$ cat src/rtl/scope_fb_arbiter.sv
// scope_fb_arbiter: shares one single-port pixel RAM between scanout, draw and a full-frame clear engine
module scope_fb_arbiter #(
    parameter int H_SIZE = 640,
    parameter int V_SIZE = 480,
    parameter int ADDR_W = 19,
    parameter int DATA_W = 8,
    parameter logic [DATA_W-1:0] CLEAR_COLOUR = '0
) (
    input  logic              clock,
    input  logic              reset,
    input  logic              scan_req,
    input  logic [ADDR_W-1:0] scan_addr,
    output logic              scan_valid,
    output logic [DATA_W-1:0] scan_data,
    input  logic              wr_valid,
    output logic              wr_ready,
    input  logic [ADDR_W-1:0] wr_addr,
    input  logic [DATA_W-1:0] wr_data,
    input  logic              clr_start,
    output logic              clr_busy,
    output logic              clr_done,
    output logic              err_oob,
    output logic [15:0]       stall_cnt,
    output logic [ADDR_W-1:0] mem_addr,
    output logic              mem_we,
    output logic [DATA_W-1:0] mem_wdata,
    input  logic [DATA_W-1:0] mem_rdata
);
    localparam int TOTAL = H_SIZE * V_SIZE;
    localparam logic [ADDR_W:0] TOTAL_W = (ADDR_W+1)'(TOTAL);
    localparam logic [ADDR_W-1:0] LAST = ADDR_W'(TOTAL - 1);
    localparam logic [0:0] IDLE = 1'b0;
    localparam logic [0:0] CLEAR = 1'b1;

    logic [0:0]        state;
    logic [ADDR_W-1:0] clr_addr;
    logic [ADDR_W-1:0] addr_q;
    logic [DATA_W-1:0] wdata_q;
    logic [DATA_W-1:0] rdata_q;
    logic              scan_g;
    logic              clr_g;
    logic              draw_g;
    logic              oob;

    // grant selection: scanout first, then clear, then draw; the RAM port holds its last address when idle
    always_comb begin
        scan_g    = !reset && scan_req;
        wr_ready  = !reset && state == IDLE && !scan_req;
        draw_g    = wr_ready && wr_valid;
        clr_g     = !reset && state == CLEAR && !scan_req;
        oob       = {1'b0, wr_addr} >= TOTAL_W;
        clr_done  = clr_g && clr_addr == LAST;
        clr_busy  = state == CLEAR;
        mem_we    = clr_g || (draw_g && !oob);
        mem_addr  = reset ? '0 : scan_g ? scan_addr : clr_g ? clr_addr : draw_g ? wr_addr : addr_q;
        mem_wdata = reset ? '0 : clr_g ? CLEAR_COLOUR : draw_g ? wr_data : wdata_q;
        scan_data = scan_valid ? mem_rdata : rdata_q;
    end

    // held RAM port values, scan return path, sticky error and stall counter
    always_ff @(posedge clock) begin
        if (reset) begin
            addr_q     <= '0;
            wdata_q    <= '0;
            rdata_q    <= '0;
            scan_valid <= 1'b0;
            err_oob    <= 1'b0;
            stall_cnt  <= '0;
        end else begin
            addr_q     <= mem_addr;
            wdata_q    <= mem_wdata;
            scan_valid <= scan_g;
            if (scan_valid) rdata_q <= mem_rdata;
            if (draw_g && oob) err_oob <= 1'b1;
            if (wr_valid && !wr_ready && stall_cnt != 16'hFFFF) stall_cnt <= stall_cnt + 16'd1;
        end
    end

    // clear engine: walks clr_addr over the frame, only advancing on cycles it actually owns the RAM
    always_ff @(posedge clock) begin
        if (reset) begin
            state    <= IDLE;
            clr_addr <= '0;
        end else if (state == IDLE) begin
            if (clr_start) begin
                state    <= CLEAR;
                clr_addr <= '0;
            end
        end else if (clr_g) begin
            clr_addr <= clr_addr + 1'b1;
            if (clr_done) state <= IDLE;
        end
    end
endmodule

$ cat config.mk
export PLATFORM = asap7
export DESIGN_NAME = scope_fb_arbiter
export DESIGN_NICKNAME = d
export VERILOG_FILES = /design/src/rtl/scope_fb_arbiter.sv
export SDC_FILE = /design/constraint.sdc
export NUM_CORES = 1
export LEC_CHECK = 0
export BUFFER_PORTS_ARGS = -buffer_cell BUFx4_ASAP7_75t_R
export CORE_MARGIN = 1.5
export CORE_UTILIZATION = 59
export CORNER = WC
export CTS_BUF_LIST = BUFx4_ASAP7_75t_R BUFx8_ASAP7_75t_R
export CTS_CLUSTER_SIZE = 28
export DETAILED_ROUTE_END_ITERATION = 10
export PLACE_DENSITY = 0.89
export REMOVE_ABC_BUFFERS = 1
export SLEW_MARGIN = 0
export SYNTH_ARGS = -nofsm -noshare
export SYNTH_HDL_FRONTEND = slang
export SYNTH_SLANG_ARGS = --single-unit
$ cat constraint.sdc
# times in ps, capacitances in fF
create_clock -name clock -period 670 [get_ports clock]
set_input_delay 100.5 -clock clock [delete_from_list [all_inputs] [get_ports clock]]
set_output_delay 100.5 -clock clock [all_outputs]
set_load 1 [all_outputs]
# Yosys cells after proc, flatten, opt, wreduce, memory -nomap -nowiden
# Index checks and enable logic that the tools add are counted.
[op_classes] n_addsub=2 order_cmp=1 eq_ne=3 n_mux=15 n_bitwise=1 n_reduce_logical=18
[ops] op="$mux 19" n=7
[ops] op="$mux 8" n=4
[ops] op="$add 19x1->19 const B" n=1
[ops] op="$eq 19x19->1 const B" n=1
[ops] op="$ge 19x19->1 const B" n=1
[ops] op="$add 16x1->16 const B" n=1
[ops] op="$ne 16x16->1 const B" n=1
[ops] op="$logic_and 1x1->1" n=11
[ops] op="$logic_not 1->1" n=4
[ops] op="$mux 1" n=4
[ops] op="$ne 2x1->1 const B" n=1
[ops] op="$reduce_and 2->1" n=1
[ops] op="$reduce_bool 2->1" n=1
[ops] op="$logic_or 1x1->1" n=1
[ops] op="$not 1->1" n=1
[word_totals] regBits=73 inputBits=59 out_inout_bits=57 wordCells=48

# Longest topological paths before layout
# Gate-level depths: netlist of the first run.
[depth] depth_word=8 depth_mapped=8 depth_no_buf=5

# Worst setup path before layout of the first run
# OpenSTA, ideal clock, no wires.
[synth_path] path_type="input port to output port" startpoint="in reset" endpoint="out mem_wdata[3]" t_arrival_ps=401.4 required_ps=569.5 slack_ps=168.1 stages=7 path_buffers=3 cell_sequence="BUFx3 -> NOR2x1 -> NAND2x1 -> BUFx2 -> NAND2x1 -> OA211x2 -> BUFx2"
[synth_between] elab_chain_cells=7 elab_cells_between_ends=9
[synth_lines] item="start: declaration" line="10" rtl="input logic reset,"
[synth_lines] item="$logic_not 1->1" line="48, 50"
[synth_lines] item="$logic_and 1x1->1 (2 in a row)" line="48" rtl="wr_ready = !reset && state == IDLE && !scan_req;"
[synth_lines] item="$logic_and 1x1->1" line="49" rtl="draw_g = wr_ready && wr_valid;"
[synth_lines] item="$mux 8 (2 in a row)" line="56" rtl="mem_wdata = reset ? '0 : clr_g ? CLEAR_COLOUR : draw_g ? wr_data : wdata_q;"
[synth_lines] item="$mux 8 (*)" line="56"
[synth_lines] item="end: declaration" line="26" rtl="output logic [DATA_W-1:0] mem_wdata,"
# Every way passes the cells marked *; elsewhere a longest branch is shown, timed or not.

# Final worst setup path of the first run
[layout_path] startpoint="in scan_req" endpoint="out mem_addr[17]"
[layout_between] elab_chain_cells=7 elab_cells_between_ends=9
[layout_lines] item="start: declaration" line="11" rtl="input logic scan_req,"
[layout_lines] item="$logic_not 1->1" line="48, 50"
[layout_lines] item="$logic_and 1x1->1" line="48"
[layout_lines] item="$logic_and 1x1->1" line="49"
[layout_lines] item="$mux 19 (2 in a row)" line="55" rtl="mem_addr = reset ? '0 : scan_g ? scan_addr : clr_g ? clr_addr : draw_g ? wr_addr : addr_q;"
[layout_lines] item="$mux 19 (*) (2 in a row)" line="55"
[layout_lines] item="end: declaration" line="24" rtl="output logic [ADDR_W-1:0] mem_addr,"
# Marked as above.

==> impl_metrics.json, run 1 <==
{
  "detail_route.iter0.violations": 141,
  "required_time_of_the_critical_path_ps": 570,
  "pwr-share-clk": 0.283,
  "critical_path.endpoint_type": "primary output",
  "final_design_area_no_fill_um2": 68.4,
  "final_worst_path_cycle_share": 0.960,
  "timing.critical_path.buf_inv": 2,
  "maxClockFrequency_mhz": 1560,
  "clock_tree.root_cell": "BUFx4_ASAP7_75t_R",
  "avgSynthCellArea_um2": 0.125,
  "timing.critical_path.cells": "BUFx4 > NOR2x1 > AND2x2 > NOR2x2 > OA211x2 > NOR2x1 > BUFx4",
  "diodes": 0,
  "initial_core_utilization": 0.615,
  "floorplan.io_pins": 116,
  "postRouteWirelength_um": 1210,
  "clock_path_buffers": 2,
  "sw_frac_of_total": 0.265,
  "worst_path_largest_cell_delay_ps": 98,
  "timing.final.crit_period_ps": 643,
  "placeableCoreArea_um2": 92.4,
  "place.port_buffers": 115,
  "drc": 0,
  "fin_util": 0.741,
  "firstDrtPassIters": 4,
  "worstSetupPathType": "input port to primary output",
  "reg2reg_slack_ps": 230,
  "post_cts.repair.setup_buffers": 0,
  "hp-class": "input port to register",
  "wl_per_cell_um": 1.98,
  "synth.yosys.seq_area_share": 0.375,
  "htree_levels": 3,
  "startpoint_of_the_worst_slack_reg_to_reg_timing_path": "stall_cnt[0]$_SDFFE_PP0P_",
  "cts_hold_repair.buffers": 0,
  "row_count": 35,
  "clkSlewWorstSetupHoldPaths_ps": 33,
  "hpwl_um": 946,
  "cts_inserted_buffers": 9,
  "p_leak_nw": 917,
  "vias": 4292,
  "synth-seq-cells": 73,
  "clock_tree_from_tritoncts": "done",
  "slew_headroom": 0.172,
  "critPathTopFamily": "simple AND/OR/NAND/NOR gates",
  "flow.area_growth_from_synthesis_pct": 20.4,
  "final.fill_count": 501,
  "crit_fanout": 24,
  "overall_global_routing_resource_usage": 0.0890,
  "die-width_um": 12.8,
  "async_reset_ff_frac": 0,
  "design.final.nets": 594,
  "p_int_w": 0.000151,
  "gp_congestion": 0.544,
  "report.power.total_w": 0.000207,
  "global_route.overflow_total": 0,
  "routed_via_density": 7.04,
  "finalSetupViolations": 0,
  "largest_net_degree_at_the_start_of_global_routing": 26,
  "run_status": "complete, no violations",
  "finalClockSkew_ps": 6.87,
  "tritoncts_num_sinks": 73,
  "fraction_of_final_layout_cells_sized_beyond_drive_strength_1": 0.406,
  "p_comb_frac": 0.198,
  "power.share.sequential": 0.519,
  "netlist_area_um2": 56.8,
  "irDropWorstVdd_uv": 1470,
  "post_synth_inst_count": 455,
  "power.density_mw_per_mm2": 3030,
  "postCtsResizedCells": 1,
  "placed_cell_area_um2": 66.9,
  "critPathLaunchType": "input port",
  "critical_path.slowest_cell": "AND2x2_ASAP7_75t_R",
  "p_sw_w": 0.0000548,
  "fp.dieArea_um2": 164,
  "setup_repair_after_global_routing_missed_its_margin": "false",
  "grt_pass1_wl_um": 1910,
  "grt_pass1_vias": 3940,
  "yosys.cell_types.count": 28,
  "timing_max_transition_violations_final": 0,
  "startpoint": "scan_req",
  "cp.arrival_ps": 542,
  "final_antenna_net_count": 0,
  "max_cap_viol_count": 0,
  "max_slew.worst_pin.slew_ps": 265,
  "clkLatencyLatePin_ps": 92,
  "worst_hold_startpoint": "scan_addr[18]",
  "floorplan.die.height_um": 12.8,
  "yosys_warnings": 1,
  "finalHoldViolations": 0,
  "synthFlopType": "DFFHQNx1_ASAP7_75t_R"
}
synth_stat cells, types with 2 or more instances:
library cell / number / area (um2)
OA211x2_ASAP7_75t_R: 41 / 4.78
AND2x2_ASAP7_75t_R: 17 / 1.49
AO32x1_ASAP7_75t_R: 4 / 0.467
AO211x2_ASAP7_75t_R: 2 / 0.467
INVx1_ASAP7_75t_R: 46 / 2.01
NOR3x1_ASAP7_75t_R: 2 / 0.321
OR4x1_ASAP7_75t_R: 9 / 0.919
AND4x1_ASAP7_75t_R: 3 / 0.306
NOR2x1_ASAP7_75t_R: 43 / 3.76
NAND2x1_ASAP7_75t_R: 44 / 3.85
AND3x1_ASAP7_75t_R: 17 / 1.49
OAI21x1_ASAP7_75t_R: 25 / 2.92
AOI211x1_ASAP7_75t_R: 2 / 0.350
BUFx3_ASAP7_75t_R: 6 / 0.525
OA21x2_ASAP7_75t_R: 5 / 0.510
DFFHQNx1_ASAP7_75t_R: 73 / 21.3
OR3x1_ASAP7_75t_R: 16 / 1.40
BUFx6f_ASAP7_75t_R: 3 / 0.437
AO21x1_ASAP7_75t_R: 11 / 0.962
BUFx2_ASAP7_75t_R: 42 / 3.06
OR2x2_ASAP7_75t_R: 11 / 0.962
AOI21x1_ASAP7_75t_R: 8 / 0.933
XNOR2x2_ASAP7_75t_R: 4 / 0.642
AO221x1_ASAP7_75t_R: 17 / 2.48
layout make-up:
class                   instances  area (um2)  area share
inverters                      46        2.01      0.0294
clock buffers                  10        1.02      0.0149
multi-input cells             284        29.4       0.430
flip-flops and latches         73        21.3       0.311
well taps                      70        2.04      0.0298
repair buffers                121        12.2       0.178
clock inverters                 6       0.408     0.00597
power by group through the flow:
stage | registers, W | clock network (W) | logic (W)
global placement | 0.000111 | 0 | 0.0000404
detailed placement | 0.000111 | 0 | 0.0000409
floorplan | 0.000111 | 0 | 0.0000223
global route | 0.000107 | 0.0000622 | 0.0000430
finish | 0.000107 | 0.0000587 | 0.0000409
CTS | 0.000107 | 0.0000589 | 0.0000412
worst reg2reg max path: cells and delay by family, from the launching register on:
| kind | cells | stage delay [ps] |
|---|---|---|
| AOI/OAI and AO/OA | 1 | 22 |
| DFF | 1 | 116 |
| and+or+nand+nor | 4 | 275 |
final timing paths:
path / end / cells past startpoint
max: mem_addr[17] / 7
min: addr_q[18]$_SDFF_PP0_ / 2
max reg2reg: stall_cnt[13]$_SDFFE_PP0P_ / 5
min reg2reg: stall_cnt[15]$_SDFFE_PP0P_ / 1
placed cells by master, fill, tap and decap left out, drive strengths merged:
cell / instances
AO21: 11
NAND2: 44
OR5: 1
BUF: 131
XNOR2: 4
INV: 52
OAI21: 25
NOR3: 2
OA211: 41
AND4: 3
AND2: 17
OAI22: 1
AO221: 17
AND3: 17
AOI211: 2
NOR2: 43
OR3: 16
OR4: 10
AO32: 4
OR2: 11
AO211: 2
OA21: 5
AOI21: 8
DFFHQN: 73
through the flow:
stage / setup slack (ps) / TNS, ps / hold WS, ps / std cells
4_1_cts: 35.3 / 0 / 50.3 / 610
2_1_floorplan: 147 / 0 / 78.4 / 403
3_3_place_gp: 14.7 / 0 / 81.2 / 594
3_5_place_dp: -1.49 / -1.49 / 83.1 / 594
6_report: 27.1 / 0 / 52.1 / 610
5_1_grt: 13.9 / 0 / 48.0 / 610
metal layers:
layer | track usage | wire length (um) | vias to the layer above
M1 | - | - | 1698
M2 | 0.202 | 451 | 2229
M3 | 0.168 | 556 | 274
M4 | 0.0235 | 112 | 91
M5 | 0.0420 | 84 | 0
M6 | 0 | 0 | 0
M7 | 0 | 0 | -
flip-flops by register name (all words and copies together) (netlist names):
register and flops:
rdata_q 8, clr_busy 1, stall_cnt 16, addr_q 19, scan_valid 1, clr_addr 19
err_oob 1, wdata_q 8
cell families after synthesis:
kind of cell,after synthesis,share of synthesized area
XOR/XNOR,4,0.0113
flip-flops,73,0.375
buffers and inverters,98,0.108
AO/OA/AOI/OAI,116,0.247
AND/OR/NAND/NOR,164,0.259
Note: power is estimated with default switching activity, not from simulation.
==> inputs of run 2 (changes only) <==
--- a/config.mk
+++ b/config.mk
@@ -6,10 +6,11 @@
 export NUM_CORES = 1
 export LEC_CHECK = 0
 export BUFFER_PORTS_ARGS = -buffer_cell BUFx4_ASAP7_75t_R
+export CORE_ASPECT_RATIO = 1.5
 export CORE_MARGIN = 1.5
 export CORE_UTILIZATION = 59
 export CORNER = WC
-export CTS_BUF_LIST = BUFx4_ASAP7_75t_R BUFx8_ASAP7_75t_R
+export CTS_BUF_LIST = BUFx2_ASAP7_75t_R
 export CTS_CLUSTER_SIZE = 28
 export DETAILED_ROUTE_END_ITERATION = 10
 export PLACE_DENSITY = 0.89
==> impl_metrics.json, run 2 (synthesis results as in run 1) <==
{
  "run_status": "complete, no violations",
  "wirelength_m2_um": 381,
  "cp.arrival_ps": 539,
  "timing.rr.end": "clr_addr[18]$_SDFFE_PP0P_",
  "overall_global_routing_resource_usage": 0.0903,
  "final.fill_count": 510,
  "multi_input_comb_area_um2": 29.5,
  "required_time_of_the_critical_path_ps": 570,
  "row_count": 44,
  "grt_pass1_vias": 4035,
  "maxClockFrequency_mhz": 1560,
  "flow.area_growth_from_synthesis_pct": 21.4,
  "die-width_um": 11.0,
  "clkSlewWorstSetupHoldPaths_ps": 58,
  "firstDrtPassIters": 4,
  "fraction_of_final_layout_cells_sized_beyond_drive_strength_1": 0.408,
  "routed_via_density": 6.63,
  "worst_hold_startpoint": "scan_addr[18]",
  "final_design_area_no_fill_um2": 69.0,
  "placed_cell_area_um2": 67.6,
  "cts_hold_repair.buffers": 0,
  "critPathLaunchType": "register",
  "clkLatencyLatePin_ps": 100,
  "area.sequential_um2": 21.3,
  "power.density_mw_per_mm2": 2900,
  "startpoint": "clr_busy$_SDFF_PP0_",
  "global_route.overflow_total": 0,
  "top_regs": "addr_q: 19 flops, clr_addr: 19 flops, stall_cnt: 16 flops",
  "timing.final.crit_period_ps": 639,
  "crit_path_end": "mem_addr[2]",
  "floorplan.die.height_um": 15.0,
  "timing_max_transition_violations_final": 0,
  "largest_net_degree_at_the_start_of_global_routing": 26,
  "detail_route.iter0.violations": 77,
  "drc": 0,
  "p_int_w": 0.000142,
  "initial_core_utilization": 0.598,
  "design.final.nets": 596,
  "hpwl_um": 961,
  "hp-class": "input port to register",
  "finalSetupViolations": 0,
  "place.port_buffers": 115,
  "tritoncts_num_sinks": 73,
  "startpoint_of_the_worst_slack_reg_to_reg_timing_path": "clr_busy$_SDFF_PP0_",
  "fp.dieArea_um2": 165,
  "postRouteWirelength_um": 1220,
  "irDropWorstVdd_uv": 800,
  "cts_inserted_buffers": 9,
  "floorplan.io_pins": 116,
  "most-common-layout-cells": "BUFx4_ASAP7_75t_R, DFFHQNx1_ASAP7_75t_R, INVx1_ASAP7_75t_R",
  "finalHoldViolations": 0,
  "diodes": 0,
  "power.share.sequential": 0.535,
  "r2r_cells": 6,
  "critical_path.endpoint_type": "primary output",
  "detailroute.wirelength.m4_um": 116,
  "p_comb_frac": 0.204,
  "clock_path_buffers": 2,
  "clock_tree_from_tritoncts": "done",
  "route.m3.wl_um": 607,
  "wl_per_cell_um": 1.93,
  "grt_pass1_wl_um": 1940,
  "htree_levels": 3,
  "max_slew.worst_pin.slew_ps": 264,
  "finalClockSkew_ps": 10.6,
  "gp_congestion": 0.574,
  "vias": 4178,
  "slew_headroom": 0.176,
  "crit_fanout": 15,
  "placeableCoreArea_um2": 94.9,
  "max_cap_viol_count": 0,
  "layout_commonest_cell": "BUFx4_ASAP7_75t_R",
  "sw_frac_of_total": 0.285,
  "p_sw_w": 0.0000571,
  "pwr-share-clk": 0.260,
  "final_worst_path_cycle_share": 0.954,
  "reg2reg_slack_ps": 215,
  "fin_setup_tns_ps": 0,
  "p_leak_nw": 917,
  "setup_repair_after_global_routing_missed_its_margin": "false",
  "worstSetupPathType": "register to primary output",
  "clock_tree.root_cell": "BUFx2_ASAP7_75t_R",
  "final_antenna_net_count": 0
}
==> run 2: stage by stage <==
step	setup WS, ps	hold slack [ps]	total power, W	std cells	util
final	30.8	37.5	0.000200	630	0.726
after global routing	1.99	28.4	0.000206	630	0.726
after CTS	18.1	34.5	0.000201	629	0.726
after detailed placement	27.4	83.3	0.000152	613	0.712
after global placement	35.0	82.9	0.000152	613	0.712
after floorplan	147	78.4	0.000134	403	-
==> run 2: timing repair <==
action                                  in CTS  in global routing
gates cloned                                 0                  0
setup buffers                                0                  1
endpoints found under the setup margin      17                  4
gates resized for setup                      2                  0
==> run 2: area by class of cell <==
| class | instances | share of cell area |
|---|---|---|
| clock buffer | 9 | 0.00951 |
| clock inverter | 7 | 0.00803 |
| inverter | 46 | 0.0292 |
| multi-input combinational | 284 | 0.428 |
| sequential | 73 | 0.309 |
| tap | 88 | 0.0372 |
| timing repair buffer | 123 | 0.180 |
==> run 2: power by group through the flow <==
| stage | Combinational [W] | Sequential [W] | Clock [W] |
|---|---|---|---|
| 2_1_floorplan | 0.0000223 | 0.000111 | 0 |
| 3_3_place_gp | 0.0000404 | 0.000112 | 0 |
| 3_5_place_dp | 0.0000407 | 0.000112 | 0 |
| 4_1_cts | 0.0000410 | 0.000107 | 0.0000525 |
| 5_1_grt | 0.0000430 | 0.000108 | 0.0000557 |
| 6_report | 0.0000409 | 0.000107 | 0.0000521 |
==> run 2: how the worst min path moves through the flow <==
stage	end	cells past startpoint
6_report	addr_q[18]$_SDFF_PP0_	2
5_1_grt	addr_q[18]$_SDFF_PP0_	2
4_1_cts	addr_q[18]$_SDFF_PP0_	2
3_5_place_dp	clr_addr[5]$_SDFFE_PP0P_	1
3_3_place_gp	clr_addr[5]$_SDFFE_PP0P_	1
2_1_floorplan	stall_cnt[15]$_SDFFE_PP0P_	1
==> run 2: per-layer routing <==
layer,global-route usage,share of wire,up-vias
M1,-,-,1702
M2,0.169,0.31,2098
M3,0.184,0.50,287
M4,0.0341,0.095,91
M5,0.0539,0.091,0
M6,0,0,0
M7,0,0,-
==> run 2: critical path, stage by stage, from the launching register on <==
cell	delay, ps
DFFHQNx1_ASAP7_75t_R	116
AND2x2_ASAP7_75t_R	46
AND2x2_ASAP7_75t_R	72
BUFx2_ASAP7_75t_R	71
NAND2x1_ASAP7_75t_R	18
OA211x2_ASAP7_75t_R	63
NOR2x1_ASAP7_75t_R	19
BUFx4_ASAP7_75t_R	36
==> inputs of run 3 (changes only) <==
--- a/config.mk
+++ b/config.mk
@@ -7,7 +7,7 @@
 export LEC_CHECK = 0
 export BUFFER_PORTS_ARGS = -buffer_cell BUFx4_ASAP7_75t_R
 export CORE_ASPECT_RATIO = 1.5
-export CORE_MARGIN = 1.5
+export CORE_MARGIN = 0.5
 export CORE_UTILIZATION = 59
 export CORNER = WC
 export CTS_BUF_LIST = BUFx2_ASAP7_75t_R
==> constraint.sdc (replaced) <==
# times in ps, capacitances in fF
create_clock -name clock -period 670 [get_ports clock]
set_input_delay 134 -clock clock [delete_from_list [all_inputs] [get_ports clock]]
set_output_delay 134 -clock clock [all_outputs]
set_load 1 [all_outputs]
==> impl_metrics.json, run 3 (synthesis results as in run 1) <==
{
  "htree_levels": 3,
  "worstSetupPathType": "input port to primary output",
  "cp.arrival_ps": 509,
  "routed_via_density": 6.77,
  "route.m3.wl_um": 543,
  "most-common-layout-cells": "BUFx4_ASAP7_75t_R, DFFHQNx1_ASAP7_75t_R, INVx1_ASAP7_75t_R",
  "final_worst_path_cycle_share": 0.960,
  "cts_hold_repair.buffers": 0,
  "critical_path.endpoint_type": "primary output",
  "wl_per_cell_um": 1.68,
  "hpwl_um": 837,
  "sw_frac_of_total": 0.268,
  "maxClockFrequency_mhz": 1550,
  "die-width_um": 9.01,
  "timing.final.crit_period_ps": 643,
  "top_regs": "addr_q: 19 flops, clr_addr: 19 flops, stall_cnt: 16 flops",
  "critPathLaunchType": "input port",
  "grt_pass1_wl_um": 1690,
  "cts_inserted_buffers": 9,
  "firstDrtPassIters": 4,
  "grt_pass1_vias": 4100,
  "irDropWorstVdd_uv": 734,
  "place.port_buffers": 115,
  "slew_headroom": 0.164,
  "final.setup.worst_slack_ps": 26.7,
  "layout_commonest_cell": "BUFx4_ASAP7_75t_R",
  "floorplan.io_pins": 116,
  "timing_max_transition_violations_final": 0,
  "design.final.nets": 596,
  "tritoncts_num_sinks": 73,
  "power.share.sequential": 0.548,
  "power.density_mw_per_mm2": 2840,
  "post_cts.repair.setup_buffers": 0,
  "p_sw_w": 0.0000523,
  "p_int_w": 0.000142,
  "max_slew.worst_pin.slew_ps": 268,
  "detail_route.iter0.violations": 112,
  "hp-class": "input port to register",
  "postCtsResizedCells": 0,
  "clock_tree.root_cell": "BUFx2_ASAP7_75t_R",
  "finalSetupViolations": 0,
  "global_route.overflow_total": 0,
  "overall_global_routing_resource_usage": 0.115,
  "finalClockSkew_ps": 10.6,
  "drc": 0,
  "gp_congestion": 0.547,
  "clkLatencyLatePin_ps": 98,
  "run_status": "complete, no violations",
  "required_time_of_the_critical_path_ps": 536,
  "final_antenna_net_count": 0,
  "floorplan.die.height_um": 13.0,
  "pwr-share-clk": 0.244,
  "crit_fanout": 20,
  "initial_core_utilization": 0.603,
  "wirelength_m2_um": 343,
  "setup_repair_after_global_routing_missed_its_margin": "false",
  "row_count": 44,
  "flow.area_growth_from_synthesis_pct": 21.0,
  "largest_net_degree_at_the_start_of_global_routing": 25,
  "fin_setup_tns_ps": 0,
  "finalHoldViolations": 0,
  "vias": 4264,
  "fp.dieArea_um2": 117,
  "placeableCoreArea_um2": 94.3,
  "max_cap_viol_count": 0,
  "clock_tree_from_tritoncts": "done",
  "fraction_of_final_layout_cells_sized_beyond_drive_strength_1": 0.408,
  "p_leak_nw": 912,
  "final.fill_count": 493,
  "clock_path_buffers": 2,
  "preCtsSetupSlack_ps": 14.2,
  "postRouteWirelength_um": 1060,
  "p_comb_frac": 0.208,
  "diodes": 0,
  "clkSlewWorstSetupHoldPaths_ps": 49,
  "detailroute.wirelength.m4_um": 85
}
-- run 3: changes by cell type in the layout (fill, tap and decap cells not counted) --
| cell | delta |
|---|---|
| BUFx6f_ASAP7_75t_R | -1 |
| INVx4_ASAP7_75t_R | -4 |
| AND2x4_ASAP7_75t_R | -1 |
| AND2x2_ASAP7_75t_R | +1 |
| INVx3_ASAP7_75t_R | -1 |
| INVx2_ASAP7_75t_R | +3 |
| BUFx3_ASAP7_75t_R | +3 |
-- run 3: area by class of cell --
| class | count | area, um2 | share of cell area |
|---|---|---|---|
| Clock buffer | 11 | 0.802 | 0.0117 |
| Tap cell | 88 | 2.57 | 0.0373 |
| Timing Repair Buffer | 123 | 12.4 | 0.180 |
| Clock inverter | 5 | 0.306 | 0.00445 |
| Sequential cell | 73 | 21.3 | 0.310 |
| Multi-Input combinational cell | 284 | 29.4 | 0.428 |
| Inverter | 46 | 2.01 | 0.0293 |
-- run 3: final timing paths --
check | to | start | slack [ps] | cells past startpoint
max | mem_addr[8] | scan_req | 27 | 8
min | addr_q[18]$_SDFF_PP0_ | scan_addr[18] | 77 | 2
max reg2reg | stall_cnt[13]$_SDFFE_PP0P_ | stall_cnt[0]$_SDFFE_PP0P_ | 220 | 5
min reg2reg | clr_addr[5]$_SDFFE_PP0P_ | clr_addr[5]$_SDFFE_PP0P_ | 83 | 1
-- run 3: power by group through the flow --
stage	Clock [W]	Sequential, W	Combinational [W]
2_1_floorplan	0	0.000111	0.0000223
3_3_place_gp	0	0.000111	0.0000402
3_5_place_dp	0	0.000111	0.0000406
4_1_cts	0.0000481	0.000107	0.0000408
5_1_grt	0.0000513	0.000107	0.0000424
6_report	0.0000476	0.000107	0.0000407
-- run 3: worst max-delay path: stages --
cell	delay, ps
BUFx4_ASAP7_75t_R	47
NOR2x1_ASAP7_75t_R	53
AND2x2_ASAP7_75t_R	57
BUFx3_ASAP7_75t_R	64
NAND2x1_ASAP7_75t_R	22
OA211x2_ASAP7_75t_R	65
NOR2x1_ASAP7_75t_R	19
BUFx4_ASAP7_75t_R	37
-- run 3: per-layer routing --
layer | global-route usage | part of all wire
M5 | 0.0643 | 0.082
M4 | 0.0369 | 0.080
M2 | 0.215 | 0.32
M6 | 0 | 0
M7 | 0 | 0
M3 | 0.242 | 0.51
-- run 3: stage by stage --
| step | instance area, um2 | total power, W | hold slack [ps] | util | cells |
|---|---|---|---|---|---|
| final | 68.8 | 0.000195 | 76.6 | 0.729 | 630 |
| after global routing | 68.8 | 0.000201 | 65.8 | 0.729 | 630 |
| after CTS | 68.7 | 0.000196 | 73.2 | 0.729 | 630 |
| after detailed placement | 67.6 | 0.000152 | 83.2 | 0.717 | 614 |
| after global placement | 67.6 | 0.000152 | 83.1 | 0.717 | 614 |
| after floorplan | 52.7 | 0.000134 | 78.4 | - | 403 |
